### src/rtl/sc_fetch_pc_unit_pkg.sv
// Shared types and constants for the fetch PC unit: FSM states, trap causes,
// next-PC select codes and the exception handler entry points.
package sc_fetch_pc_unit_pkg;

   localparam logic [31:0] UNDEFINED_HANDLER_ADDR = 32'h8000_0180;
   localparam logic [31:0] OVERFLOW_HANDLER_ADDR  = 32'h8000_0200;

   typedef enum logic [1:0] {
      StBoot = 2'd0,
      StRun  = 2'd1,
      StTrap = 2'd2
   } state_e;

   typedef enum logic [1:0] {
      CauseNone     = 2'b00,
      CauseUndef    = 2'b01,
      CauseOverflow = 2'b10
   } cause_e;

   typedef enum logic [2:0] {
      SelSeq      = 3'd0,
      SelBranch   = 3'd1,
      SelJump     = 3'd2,
      SelJr       = 3'd3,
      SelHold     = 3'd4,
      SelExcUndef = 3'd5,
      SelExcOvf   = 3'd6
   } npc_sel_e;

endpackage

### src/rtl/sc_next_pc_mux.sv
// Next-PC target computation and priority select for the RUN state.
module sc_next_pc_mux
   import sc_fetch_pc_unit_pkg::*;
(
   input  logic [31:0] i_pc,
   input  logic [31:0] i_pc_plus4,
   input  logic        i_stall,
   input  logic        i_branch_taken,
   input  logic [31:0] i_branch_offset,
   input  logic        i_jump,
   input  logic [25:0] i_jump_target,
   input  logic        i_jump_reg,
   input  logic [31:0] i_jr_target,
   input  logic        i_exc_undef,
   input  logic        i_exc_overflow,
   output npc_sel_e    o_sel,
   output logic [31:0] o_next_pc
);

   logic [31:0] w_branch_target;
   logic [31:0] w_jump_target;
   logic [31:0] w_jr_target;

   assign w_branch_target = i_pc_plus4 + (i_branch_offset << 2);
   assign w_jump_target   = {i_pc_plus4[31:28], i_jump_target, 2'b00};
   assign w_jr_target     = i_jr_target & ~32'h0000_0003;

   // Exceptions beat stall; stall beats every redirect.
   always_comb begin
      if (i_exc_undef) begin
         o_sel = SelExcUndef;
      end else if (i_exc_overflow) begin
         o_sel = SelExcOvf;
      end else if (i_stall) begin
         o_sel = SelHold;
      end else if (i_jump_reg) begin
         o_sel = SelJr;
      end else if (i_jump) begin
         o_sel = SelJump;
      end else if (i_branch_taken) begin
         o_sel = SelBranch;
      end else begin
         o_sel = SelSeq;
      end
   end

   always_comb begin
      o_next_pc = i_pc_plus4;
      unique case (o_sel)
         SelExcUndef: o_next_pc = UNDEFINED_HANDLER_ADDR;
         SelExcOvf:   o_next_pc = OVERFLOW_HANDLER_ADDR;
         SelHold:     o_next_pc = i_pc;
         SelJr:       o_next_pc = w_jr_target;
         SelJump:     o_next_pc = w_jump_target;
         SelBranch:   o_next_pc = w_branch_target;
         default:     o_next_pc = i_pc_plus4;
      endcase
   end

endmodule

### src/rtl/sc_fetch_pc_unit.sv
// Fetch program counter with BOOT/RUN/TRAP sequencing, EPC/cause capture
// and a retired-instruction counter.
module sc_fetch_pc_unit
   import sc_fetch_pc_unit_pkg::*;
#(
   parameter logic [31:0] RESET_VECTOR = 32'h0000_0000
) (
   input  logic        i_clk,
   input  logic        i_reset,
   input  logic        i_stall,
   input  logic        i_branch_taken,
   input  logic [31:0] i_branch_offset,
   input  logic        i_jump,
   input  logic [25:0] i_jump_target,
   input  logic        i_jump_reg,
   input  logic [31:0] i_jr_target,
   input  logic        i_exc_undef,
   input  logic        i_exc_overflow,
   input  logic        i_eret,
   output logic [31:0] o_pc,
   output logic [31:0] o_pc_plus4,
   output logic [31:0] o_epc,
   output logic [1:0]  o_cause,
   output logic        o_trapped,
   output logic [31:0] o_instr_count
);

   state_e      r_state, w_state_d;
   logic [31:0] r_pc, w_pc_d;
   logic [31:0] r_epc, w_epc_d;
   cause_e      r_cause, w_cause_d;
   logic        r_trapped, w_trapped_d;
   logic [31:0] r_instr_count, w_instr_count_d;

   npc_sel_e    w_sel;
   logic [31:0] w_next_pc;
   logic        w_exc;

   assign o_pc_plus4 = r_pc + 32'd4;

   sc_next_pc_mux u_next_pc_mux (
      .i_pc            (r_pc),
      .i_pc_plus4      (o_pc_plus4),
      .i_stall         (i_stall),
      .i_branch_taken  (i_branch_taken),
      .i_branch_offset (i_branch_offset),
      .i_jump          (i_jump),
      .i_jump_target   (i_jump_target),
      .i_jump_reg      (i_jump_reg),
      .i_jr_target     (i_jr_target),
      .i_exc_undef     (i_exc_undef),
      .i_exc_overflow  (i_exc_overflow),
      .o_sel           (w_sel),
      .o_next_pc       (w_next_pc)
   );

   assign w_exc = (w_sel == SelExcUndef) || (w_sel == SelExcOvf);

   always_ff @(posedge i_clk) begin
      if (!i_reset) begin
         r_state       <= StBoot;
         r_pc          <= RESET_VECTOR;
         r_epc         <= 32'd0;
         r_cause       <= CauseNone;
         r_trapped     <= 1'b0;
         r_instr_count <= 32'd0;
      end else begin
         r_state       <= w_state_d;
         r_pc          <= w_pc_d;
         r_epc         <= w_epc_d;
         r_cause       <= w_cause_d;
         r_trapped     <= w_trapped_d;
         r_instr_count <= w_instr_count_d;
      end
   end

   always_comb begin
      w_state_d = r_state;
      unique case (r_state)
         StBoot:  w_state_d = StRun;
         StRun:   if (w_exc) w_state_d = StTrap;
         StTrap:  if (i_eret) w_state_d = StRun;
         default: w_state_d = StBoot;
      endcase
   end

   always_comb begin
      w_pc_d          = r_pc;
      w_epc_d         = r_epc;
      w_cause_d       = r_cause;
      w_instr_count_d = r_instr_count;
      w_trapped_d     = (w_state_d == StTrap);
      unique case (r_state)
         StBoot: w_pc_d = RESET_VECTOR;
         StRun: begin
            if (w_exc) begin
               w_epc_d   = r_pc;
               w_cause_d = (w_sel == SelExcUndef) ? CauseUndef : CauseOverflow;
               w_pc_d    = w_next_pc;
            end else if (w_sel != SelHold) begin
               w_pc_d          = w_next_pc;
               w_instr_count_d = r_instr_count + 32'd1;
            end
         end
         StTrap: begin
            if (i_eret) begin
               w_pc_d    = r_epc + 32'd4;
               w_cause_d = CauseNone;
            end
         end
         default: ;
      endcase
   end

   assign o_pc          = r_pc;
   assign o_epc         = r_epc;
   assign o_cause       = r_cause;
   assign o_trapped     = r_trapped;
   assign o_instr_count = r_instr_count;

endmodule
### config.mk
export PLATFORM = asap7
export DESIGN_NAME = sc_fetch_pc_unit
export DESIGN_NICKNAME = d
export VERILOG_FILES = /design/src/rtl/sc_fetch_pc_unit_pkg.sv /design/src/rtl/sc_next_pc_mux.sv /design/src/rtl/sc_fetch_pc_unit.sv
export SDC_FILE = /design/constraint.sdc
export NUM_CORES = 1
export LEC_CHECK = 0
export ABC_AREA = 1
export BUFFER_PORTS_ARGS = -buffer_cell BUFx2_ASAP7_75t_R
export CAP_MARGIN = 20
export CORE_UTILIZATION = 40
export CORNER = BC
export CTS_BUF_LIST = BUFx8_ASAP7_75t_R BUFx16f_ASAP7_75t_R
export DETAILED_ROUTE_END_ITERATION = 10
export GPL_ROUTABILITY_DRIVEN = 0
export HOLD_SLACK_MARGIN = 8.0
export PLACE_DENSITY = 0.67
export SYNTH_ARGS = -nofsm -noshare
export SYNTH_HDL_FRONTEND = slang
export SYNTH_SLANG_ARGS = --single-unit
### constraint.sdc
# times in ps, capacitances in fF
create_clock -name i_clk -period 460 [get_ports i_clk]
set_input_delay 46 -clock i_clk [delete_from_list [all_inputs] [get_ports i_clk]]
set_output_delay 46 -clock i_clk [all_outputs]
set_load 3 [all_outputs]
==> flow_metrics.tcl, run 1 <==
set metrics [dict create \
    p_per_area_nw_per_um2 6130 \
    critPathRequiredTime_ps 494 \
    synth_area_per_cell_sq_um 0.108 \
    cts.clk_slew.worst_paths_ps 16 \
    final_layout_size_suffix_gt1_share_pct 32.3 \
    overflow 0 \
    hold_depth 4 \
    syn_nets 1496 \
    hold_class "in2reg" \
    track_usage_pct 10.6 \
    dp_hpwl_microns 3420 \
    dr.first_iter.drc_count 242 \
    final_max_slew_viol_count 0 \
    cpMostUsedCell "NOR2x2" \
    postSynthCellCount 1396 \
    timing.final.hold_violations 0 \
    r2r-end "o_pc[30]" \
    clock_path_buffers 2 \
    synthesis.area_sq_um 151 \
    grt_pass1_wl_microns 6150 \
    die_w_microns 21.4 \
    ys_seq_area_share_pct 19.3 \
    core_area_sq_um 372 \
    worstHoldEndpoint "r_state[1]" \
    finalSetupViolations 0 \
    detail_route.wl_per_cell_microns 2.34 \
    final_util_pct 46.4 \
    cpPeakStageDelay_ps 61 \
    yosysMostFrequentCell "INVx1" \
    crit_path_top_delay_cell "DFFHQNx1" \
    postCtsSetupBuffers 0 \
    crit_type "reg2reg" \
    ys_top_cells_by_count "INVx1, NAND2x1, NOR2x1" \
    cp_top_family "simple AND/OR/NAND/NOR gates" \
    cts.sinks 100 \
    async_flop_share_pct 0 \
    skew_ps 4.12 \
    clk_latency_ps 44 \
    yosys-top-cells-area "DFFHQNx1, NAND2x1, NOR2x1" \
    ys_types 35 \
    rrSetupSlack_ps 73 \
    dieArea_sq_um 459 \
    min_period_over_period_pct 84.1 \
    synth_flop_cell "DFFHQNx1" \
    outcome "complete, no violations" \
    maxCapViolations 0 \
    finalCriticalPeriod_ps 387 \
    ys_warn_count 1 \
    rsz0062_at_grt "no" \
    vias_per_cell 7.23 \
    slew_headroom_pct 41.5 \
    grt_start_max_net_pins 70 \
    r2r_start "o_pc[2]" \
    crit_buf_inv 0 \
    drt_first_pass_iters 4 \
    portBuffers 225 \
    yosys.area.top_type "DFFHQNx1" \
    cts_hold_buf 0 \
    post-route-drc-count 0 \
    initial_core_util_pct 40.6 \
    grt_pass1_vias 11600 \
    crit_arrival_ps 421 \
    worst_pin_slew_ps 187 \
    setup.worst_path.start_class "flop" \
    vdd_drop_max_uv 2980 \
    cts_resized 0 \
    ff2ff_path_depth 16 \
    setup_tns_ps 0 \
    layout.nets 1695 \
    ys_ff_latch 100 \
    cts_buffers 9 \
    crit_fanout 9 \
    antennaDiodeCount 0 \
    antenna_left 0 \
    synthToLayoutAreaGrowth_pct 14.1 \
    p_leak_uw 0.111 \
    boundaryPins 230 \
    die_h_microns 21.4 \
    wl_microns 4080 \
    hp-start "i_eret" \
    htree_levels 3 \
    cts_tree "done" \
    row_count 71 \
    synth_top_area_share_pct 19.3 \
    root_buffer "BUFx8" \
    cp-end-kind "flop" \
    vias 12600 \
    fmax_mhz 2590 \
    cp_cell_sequence "NOR2x2 > NAND2x2 > NOR2x2 > NAND2x2 > NOR3x1 > NOR2x1 > NOR2x2 > XOR2x2 > NOR2x2 > NAND2x2 > NOR2x1 > NAND3x1 > NAND3x1 > AOI21x1 > OAI21x1 > AOI21x1" \
]
worst max-delay path by stage:
stage                 start       end  slack, ps  cells after the start
floorplan           o_pc[2]  o_pc[28]        100                     17
detailed placement  o_pc[2]  o_pc[30]         75                     17
global placement    o_pc[2]  o_pc[30]         77                     17
global route        o_pc[2]  o_pc[27]         61                     18
finish              o_pc[2]  o_pc[30]         73                     16
CTS                 o_pc[2]  o_pc[30]         78                     16
through the flow:
stage	instances	cell area (sq um)	setup WS (ps)	hold WS, ps	power (uW)
2_1_floorplan	1396	151	99.9	40.5	716
3_3_place_gp	1725	169	76.7	42.3	803
3_5_place_dp	1725	169	74.7	42.1	805
4_1_cts	1741	172	78.5	21.2	1060
5_1_grt	1742	172	61.1	22.6	1090
6_report	1742	172	73.2	23.4	1060
where the power goes:
part           internal, uW  switching, uW
registers               357           26.7
clock network           135            128
logic                   168            242
area by class of cell:
| class | instances | area [sq um] |
|---|---|---|
| clock buffers | 12 | 2.25 |
| inverters | 255 | 11.3 |
| clock inverters | 4 | 0.846 |
| well taps | 142 | 4.14 |
| multi-input cells | 996 | 107 |
| flip-flops and latches | 100 | 29.2 |
| repair buffers | 233 | 17.3 |
| fillers | 2038 | 199 |
cell usage in the layout, fill, tap and decap left out, types with 33 or more instances in the layout:
| master | instances |
|---|---|
| AO21x1 | 78 |
| AOI21x1 | 98 |
| NAND2x2 | 33 |
| NAND2x1 | 176 |
| NOR2x1 | 146 |
| BUFx2 | 225 |
| OA211x2 | 44 |
| INVx1 | 244 |
| OAI21x1 | 93 |
| AND3x1 | 46 |
| DFFHQNx1 | 100 |
| OA21x2 | 72 |
| AND2x2 | 35 |
| XOR2x2 | 38 |
worst register-to-register path, stage delays in order (launching register included):
cell and delay, ps:
DFFHQNx1 61, NOR2x2 26, NAND2x2 27, NOR2x2 24, NAND2x2 32, NOR3x1 30, NOR2x1 23, NOR2x2 20
XOR2x2 34, NOR2x2 14, NAND2x2 16, NOR2x1 15, NAND3x1 14, NAND3x1 10, AOI21x1 13, OAI21x1 12
AOI21x1 10
flip-flops by register name, summed over array words and instances, names as in the netlist:
name	flops
o_cause	2
r_state	2
o_instr_count	32
o_pc	32
o_epc	32
kinds of logic after synthesis:
kind of cell	count (synthesis)	share of synthesized area [%]
AOI/OAI and AO/OA	423	31.2
buffers and inverters	300	9.69
and+or+nand+nor	520	34.3
DFF	100	19.3
xor gates and xnor gates	46	4.89
adders and majority gates	7	0.656
per-layer routing:
metal / up-vias / part of all wire [%] / wire, microns / track usage, %
M6: 0 / 0 / 0 / 0
M7: - / 0 / 0 / 0
M3: 714 / 49 / 2000 / 22.1
M4: 111 / 11 / 438 / 4.00
M5: 0 / 2.1 / 87 / 1.46
M1: 4967 / - / - / -
M2: 6806 / 38 / 1550 / 23.6
No activity file was read; power rests on OpenSTA's default activity.
==> run 2, diff against run 1 <==
==> constraint.sdc (replaced) <==
# times in ps, capacitances in fF
create_clock -name i_clk -period 370 [get_ports i_clk]
set_input_delay 37 -clock i_clk [delete_from_list [all_inputs] [get_ports i_clk]]
set_output_delay 37 -clock i_clk [all_outputs]
set_load 3 [all_outputs]
==> run 2 against run 1 <==
Against the previous run: critical path type unchanged; hold slack worse by 8.9 ps; non-clock buffer count rose by 17; fmax rose by 9.2%; power is 22% higher; die area is the same; sequential share of layout area is 0.085 points lower; utilization is 0.24 points higher; clock power increased by 13%; clock skew decreased by 0.15 ps; register-to-register slack worse by 57 ps; design area up 0.51%.
==> flow_metrics.tcl, run 2 (synthesized netlist as in run 1, its figures left out) <==
set metrics [dict create \
    crit_fanout 6 \
    cts.sinks 100 \
    rsz0062_at_grt "no" \
    final_area_sq_um 173 \
    timing.final.hold_violations 0 \
    wl_microns 4100 \
    finalSetupViolations 0 \
    layout_commonest_cell "INVx1" \
    final_max_slew_viol_count 0 \
    cts_resized 0 \
    cts.clk_slew.worst_paths_ps 16 \
    rrSetupSlack_ps 16 \
    vias 12600 \
    slew_headroom_pct 55.1 \
    post-route-drc-count 0 \
    grt_pass1_vias 11700 \
    clk_latency_ps 44 \
    cts_tree "done" \
    detail_route.wl_per_cell_microns 2.33 \
    vdd_drop_max_uv 2950 \
    pre_cts_ws_ps 16.1 \
    dr.first_iter.drc_count 231 \
    grt_pass1_wl_microns 6180 \
    postCtsSetupBuffers 0 \
    drt_first_pass_iters 4 \
    r2r-end "o_pc[27]" \
    placed_cells 1743 \
    crit_type "reg2reg" \
    cpPeakStageDelay_ps 55 \
    final_layout_size_suffix_gt1_share_pct 32.9 \
    setup_tns_ps 0 \
    layout_common_cells "INVx1, BUFx2, NAND2x1" \
    maxCapViolations 0 \
    antenna_left 0 \
    antennaDiodeCount 0 \
    crit_arrival_ps 389 \
    vias_per_cell 7.18 \
    r2r_start "o_pc[9]" \
    n_fill_cell 2046 \
    worstHoldEndpoint "r_state[1]" \
    hold_depth 4 \
    synthToLayoutAreaGrowth_pct 14.7 \
    row_count 71 \
    dieArea_sq_um 459 \
    hold_class "in2reg" \
    skew_ps 3.97 \
    fmax_mhz 2820 \
    portBuffers 225 \
    p_leak_uw 0.112 \
    clock_path_buffers 2 \
    placed_area_sq_um 171 \
    dp_hpwl_microns 3460 \
    worst_pin_slew_ps 144 \
    outcome "complete, no violations" \
    htree_levels 3 \
    p_per_area_nw_per_um2 7430 \
    cp_cell_sequence "NOR2x1 > NAND2x1 > NOR3x1 > NAND2x2 > NAND2x1 > NAND3x1 > NAND2x1 > NOR2x1 > NAND2x1 > INVx2 > NAND2x2 > INVx2 > NAND2x2 > INVx2 > OAI21x1 > AOI21x1 > OAI21x1 > AOI21x1" \
    grt_start_max_net_pins 69 \
    overflow 0 \
    track_usage_pct 10.7 \
    finalCriticalPeriod_ps 354 \
    core_area_sq_um 372 \
    cts_buffers 9 \
    hp-start "i_eret" \
    worst_slack_ps 15.9 \
    root_buffer "BUFx8" \
    critPathRequiredTime_ps 405 \
    initial_core_util_pct 40.6 \
    boundaryPins 230 \
    die_h_microns 21.4 \
    crit_path_top_delay_cell "DFFHQNx1" \
    min_period_over_period_pct 95.7 \
    ff2ff_path_depth 18 \
    setup.worst_path.start_class "flop" \
    layout.nets 1713 \
    layout.cells.non_filler 1760 \
    crit_buf_inv 3 \
    final_util_pct 46.6 \
    die_w_microns 21.4 \
    cp-end-kind "flop" \
    cpMostUsedCell "NAND2x1" \
    cp_top_family "simple AND/OR/NAND/NOR gates" \
]
## run 2: cell count changes in the layout (fill, tap and decap cells not counted), sizes merged
| cell | previous run | this run |
|---|---|---|
| NAND2 | 209 | 210 |
| INV | 257 | 260 |
| BUF | 245 | 260 |
| CKINVDC | 2 | 1 |
## run 2: report_power, final
group          internal [uW]  switching [uW]  leakage, uW
logic                    211             305       0.0941
clock network            134             162      0.00196
registers                444            30.3       0.0164
## run 2: worst min-delay path, delay by kind of cell
kind            cells  cell delay, ps
buf+inv             2              16
simple gates        1              10
compound gates      1               8
## run 2: what timing repair did
item | 4_1_cts | 5_1_grt
endpoints found under the hold margin | 0 | 0
hold buffers | 0 | 0
setup endpoints to repair | 0 | 1
## run 2: routing by layer
metal  track usage (%)  up-vias  wire (microns)
M1                   -     5006               -
M5                1.62        0              93
M3                22.3      646            2020
M2                23.6     6867            1550
M6                   0        0               0
M4                4.00      114             426
M7                   0        -               0
## run 2: how the worst max path moves through the flow
stage | startpoint | to | slack (ps) | cells after the start
after floorplan | o_pc[2] | o_pc[28] | 10 | 17
after global placement | o_pc[6] | o_pc[30] | 19 | 17
after detailed placement | o_pc[6] | o_pc[26] | 16 | 16
after CTS | o_pc[6] | o_pc[26] | 18 | 16
after global routing | o_pc[9] | o_pc[27] | 1 | 18
final | o_pc[9] | o_pc[27] | 16 | 18
## run 2: cell type report
type	count	area [sq um]	share of cell area, %
Multi-Input combinational cell	997	107	62.0
Sequential cell	100	29.2	16.8
Timing Repair Buffer	250	18.6	10.8
Inverter	255	11.3	6.55
Tap cell	142	4.14	2.39
Clock buffer	10	1.75	1.01
Clock inverter	6	0.787	0.455
## run 2: through the flow
stage / total power [uW] / hold WS (ps)
final: 1290 / 14.5
after global routing: 1330 / 13.0
after global placement: 1000 / 42.2
after floorplan: 890 / 40.5
after detailed placement: 1000 / 42.5
after CTS: 1290 / 12.7
==> run 3, diff against run 2 <==
--- a/config.mk
+++ b/config.mk
@@ -17,4 +17,6 @@
 export PLACE_DENSITY = 0.67
 export SYNTH_ARGS = -nofsm -noshare
 export SYNTH_HDL_FRONTEND = slang
+export SYNTH_HIERARCHICAL = 1
+export SYNTH_MINIMUM_KEEP_SIZE = 0
 export SYNTH_SLANG_ARGS = --single-unit
==> run 3 against run 2 <==
Against the previous run: clock skew shrank 0.33 ps; fmax down 0.93%; die area rose by 5.7%; clock power is 11% higher; wire length up 8.5%; utilization shrank 0.13 points; flip-flop and latch count stayed put; sequential power barely moved; critical path type unchanged; critical endpoint is now o_pc[25]; largest cell class unchanged; highest routed layer unchanged.
==> flow_metrics.tcl, run 3 <==
set metrics [dict create \
    ff2ff_path_depth 18 \
    ys_warn_count 33 \
    die_w_microns 22.0 \
    synth_area_per_cell_sq_um 0.112 \
    crit_fanout 5 \
    cts.clk_slew.worst_paths_ps 15 \
    ys_top_cells_by_count "INVx1, NAND2x1, NOR2x1" \
    slew_headroom_pct 43.9 \
    postSynthCellCount 1437 \
    root_buffer "BUFx8" \
    n_fill_cell 2097 \
    r2r-end "o_pc[25]" \
    cpPeakStageDelay_ps 47 \
    async_flop_share_pct 0 \
    final_max_slew_viol_count 0 \
    hold_slack_ps 25.9 \
    drt_first_pass_iters 4 \
    critPathRequiredTime_ps 405 \
    dp_hpwl_microns 3740 \
    grt_pass1_vias 12100 \
    track_usage_pct 10.8 \
    portBuffers 225 \
    vdd_drop_max_uv 2260 \
    r2r_start "o_pc[2]" \
    detail_route.wl_per_cell_microns 2.46 \
    clk_latency_ps 45 \
    cpMostUsedCell "AOI21x1" \
    clock_path_buffers 2 \
    yosys-top-cells-area "DFFHQNx1, AOI21x1, OAI21x1" \
    min_period_over_period_pct 96.6 \
    synthesis.area_sq_um 160 \
    core_area_sq_um 394 \
    hold_depth 4 \
    outcome "complete, no violations" \
    initial_core_util_pct 40.8 \
    grt_start_max_net_pins 68 \
    layout_common_cells "BUFx2, INVx1, NAND2x1" \
    timing.final.hold_violations 0 \
    switching_share_pct 38.0 \
    grt_pass1_wl_microns 6570 \
    finalSetupViolations 0 \
    synth_top_area_share_pct 18.2 \
    rsz0062_at_grt "no" \
    post-route-drc-count 0 \
    p_sw_uw 531 \
    dieArea_sq_um 485 \
    skew_ps 3.64 \
    wl_microns 4440 \
    cts_buffers 9 \
    crit_arrival_ps 392 \
    syn_nets 1537 \
    cp-end-kind "flop" \
    cts.sinks 100 \
    vias 13300 \
    p_int_uw 865 \
    layout_commonest_cell "BUFx2" \
    hold_class "in2reg" \
    boundaryPins 230 \
    setup_tns_ps 0 \
    yosys.area.top_type "DFFHQNx1" \
    p_leak_uw 0.122 \
    hp-start "i_eret" \
    layout.nets 1756 \
    synthToLayoutAreaGrowth_pct 14.0 \
    final_layout_size_suffix_gt1_share_pct 38.0 \
    combinationalPowerShare_pct 42.6 \
    crit_path_top_delay_cell "DFFHQNx2" \
    ys_ff_latch 100 \
    pwr-share-clk_pct 23.6 \
    dr.first_iter.drc_count 182 \
    ys_seq_area_share_pct 18.2 \
    setup.worst_path.start_class "flop" \
    worstHoldEndpoint "r_state[0]" \
    p_per_area_nw_per_um2 7630 \
    maxCapViolations 0 \
    htree_levels 3 \
    vias_per_cell 7.38 \
    worst_pin_slew_ps 180 \
    cts_tree "done" \
    p_seq_share_pct 33.9 \
    cp_cell_sequence "NOR2x2 > NAND2x2 > NOR2x2 > AND3x1 > AND3x1 > XOR2x2 > XOR2x2 > NAND2x1 > NOR2x1 > INVx2 > NOR2x1 > OAI21x1 > NAND2x1 > AOI21x1 > AND2x2 > OAI21x1 > AOI21x1 > AOI21x1" \
    synth_flop_cell "DFFHQNx1" \
    antenna_left 0 \
    antennaDiodeCount 0 \
    yosysMostFrequentCell "INVx1" \
    die_h_microns 22.0 \
    crit_type "reg2reg" \
    overflow 0 \
    row_count 73 \
    fmax_mhz 2800 \
    ys_types 45 \
    finalCriticalPeriod_ps 357 \
    cts_hold_buf 0 \
    rrSetupSlack_ps 13 \
]
[run 3: changes by cell type in the layout (fill, tap and decap cells not counted), moves of 31 or more]
cell	before	now
INVx1	244	191
OA211x2	44	1
NAND2x1	177	136
OA21x2	72	113
AND2x2	35	68
AOI21x1	98	129
[run 3: power by group through the flow]
stage,logic [uW],registers [uW],clock network [uW]
after global placement,585,487,0
after detailed placement,588,487,0
after floorplan,467,487,0
after global routing,618,475,342
final,594,473,329
after CTS,590,473,331
[run 3: layer usage]
layer / track usage [%] / part of all wire (%) / routed length [microns]
M7: 0 / 0 / 0
M6: 0 / 0 / 0
M3: 22.1 / 48 / 2130
M5: 2.53 / 3.5 / 156
M4: 2.52 / 11 / 471
M2: 25.1 / 38 / 1690
[run 3: cells by family after synthesis]
group	Yosys count	synth area share, %
AOI/OAI and AO/OA	473	33.1
buffers and inverters	269	9.13
DFF	100	18.2
adders and majority gates	3	0.291
xor gates and xnor gates	78	7.86
and+or+nand+nor	514	31.5
[run 3: worst max path at each step]
stage	slack (ps)	from	end	cells past startpoint
floorplan	2	o_pc[2]	o_pc[30]	20
global placement	6	o_pc[3]	o_pc[30]	20
detailed placement	0.7	o_pc[3]	o_pc[30]	20
CTS	3	o_pc[3]	o_pc[30]	20
global route	1	o_pc[3]	o_pc[28]	20
finish	13	o_pc[2]	o_pc[25]	18
[run 3: final cells by class]
type / instances / area, sq um / area share [%]
multi-input combinational: 1068 / 117 / 64.1
inverter: 211 / 9.54 / 5.21
sequential: 100 / 29.2 / 15.9
timing repair buffer: 266 / 20.1 / 11.0
tap: 146 / 4.26 / 2.33
clock inverter: 4 / 0.292 / 0.159
clock buffer: 12 / 2.39 / 1.31
[run 3: metrics by stage]
stage | instance area (sq um) | power [uW] | cells | setup WS [ps] | utilization, %
final | 183 | 1400 | 1807 | 12.6 | 46.5
after global routing | 183 | 1430 | 1807 | 1.50 | 46.5
after CTS | 182 | 1390 | 1799 | 2.73 | 46.2
after detailed placement | 179 | 1080 | 1783 | 0.664 | 45.5
after global placement | 179 | 1070 | 1783 | 5.70 | 45.5
after floorplan | 161 | 954 | 1437 | 1.93 | -
[run 3: repair_timing]
item | CTS | global route
setup buffers | 0 | 8
setup endpoints to repair | 0 | 6
resized for setup | 0 | 7
[run 3: critical path, delay by kind of cell (launching register included)]
kind	cells	cell delay, ps
xor gates and xnor gates	2	63
DFF	1	47
and+or+nand+nor	10	169
buffers and inverters	1	11
AOI/OAI and AO/OA	5	53
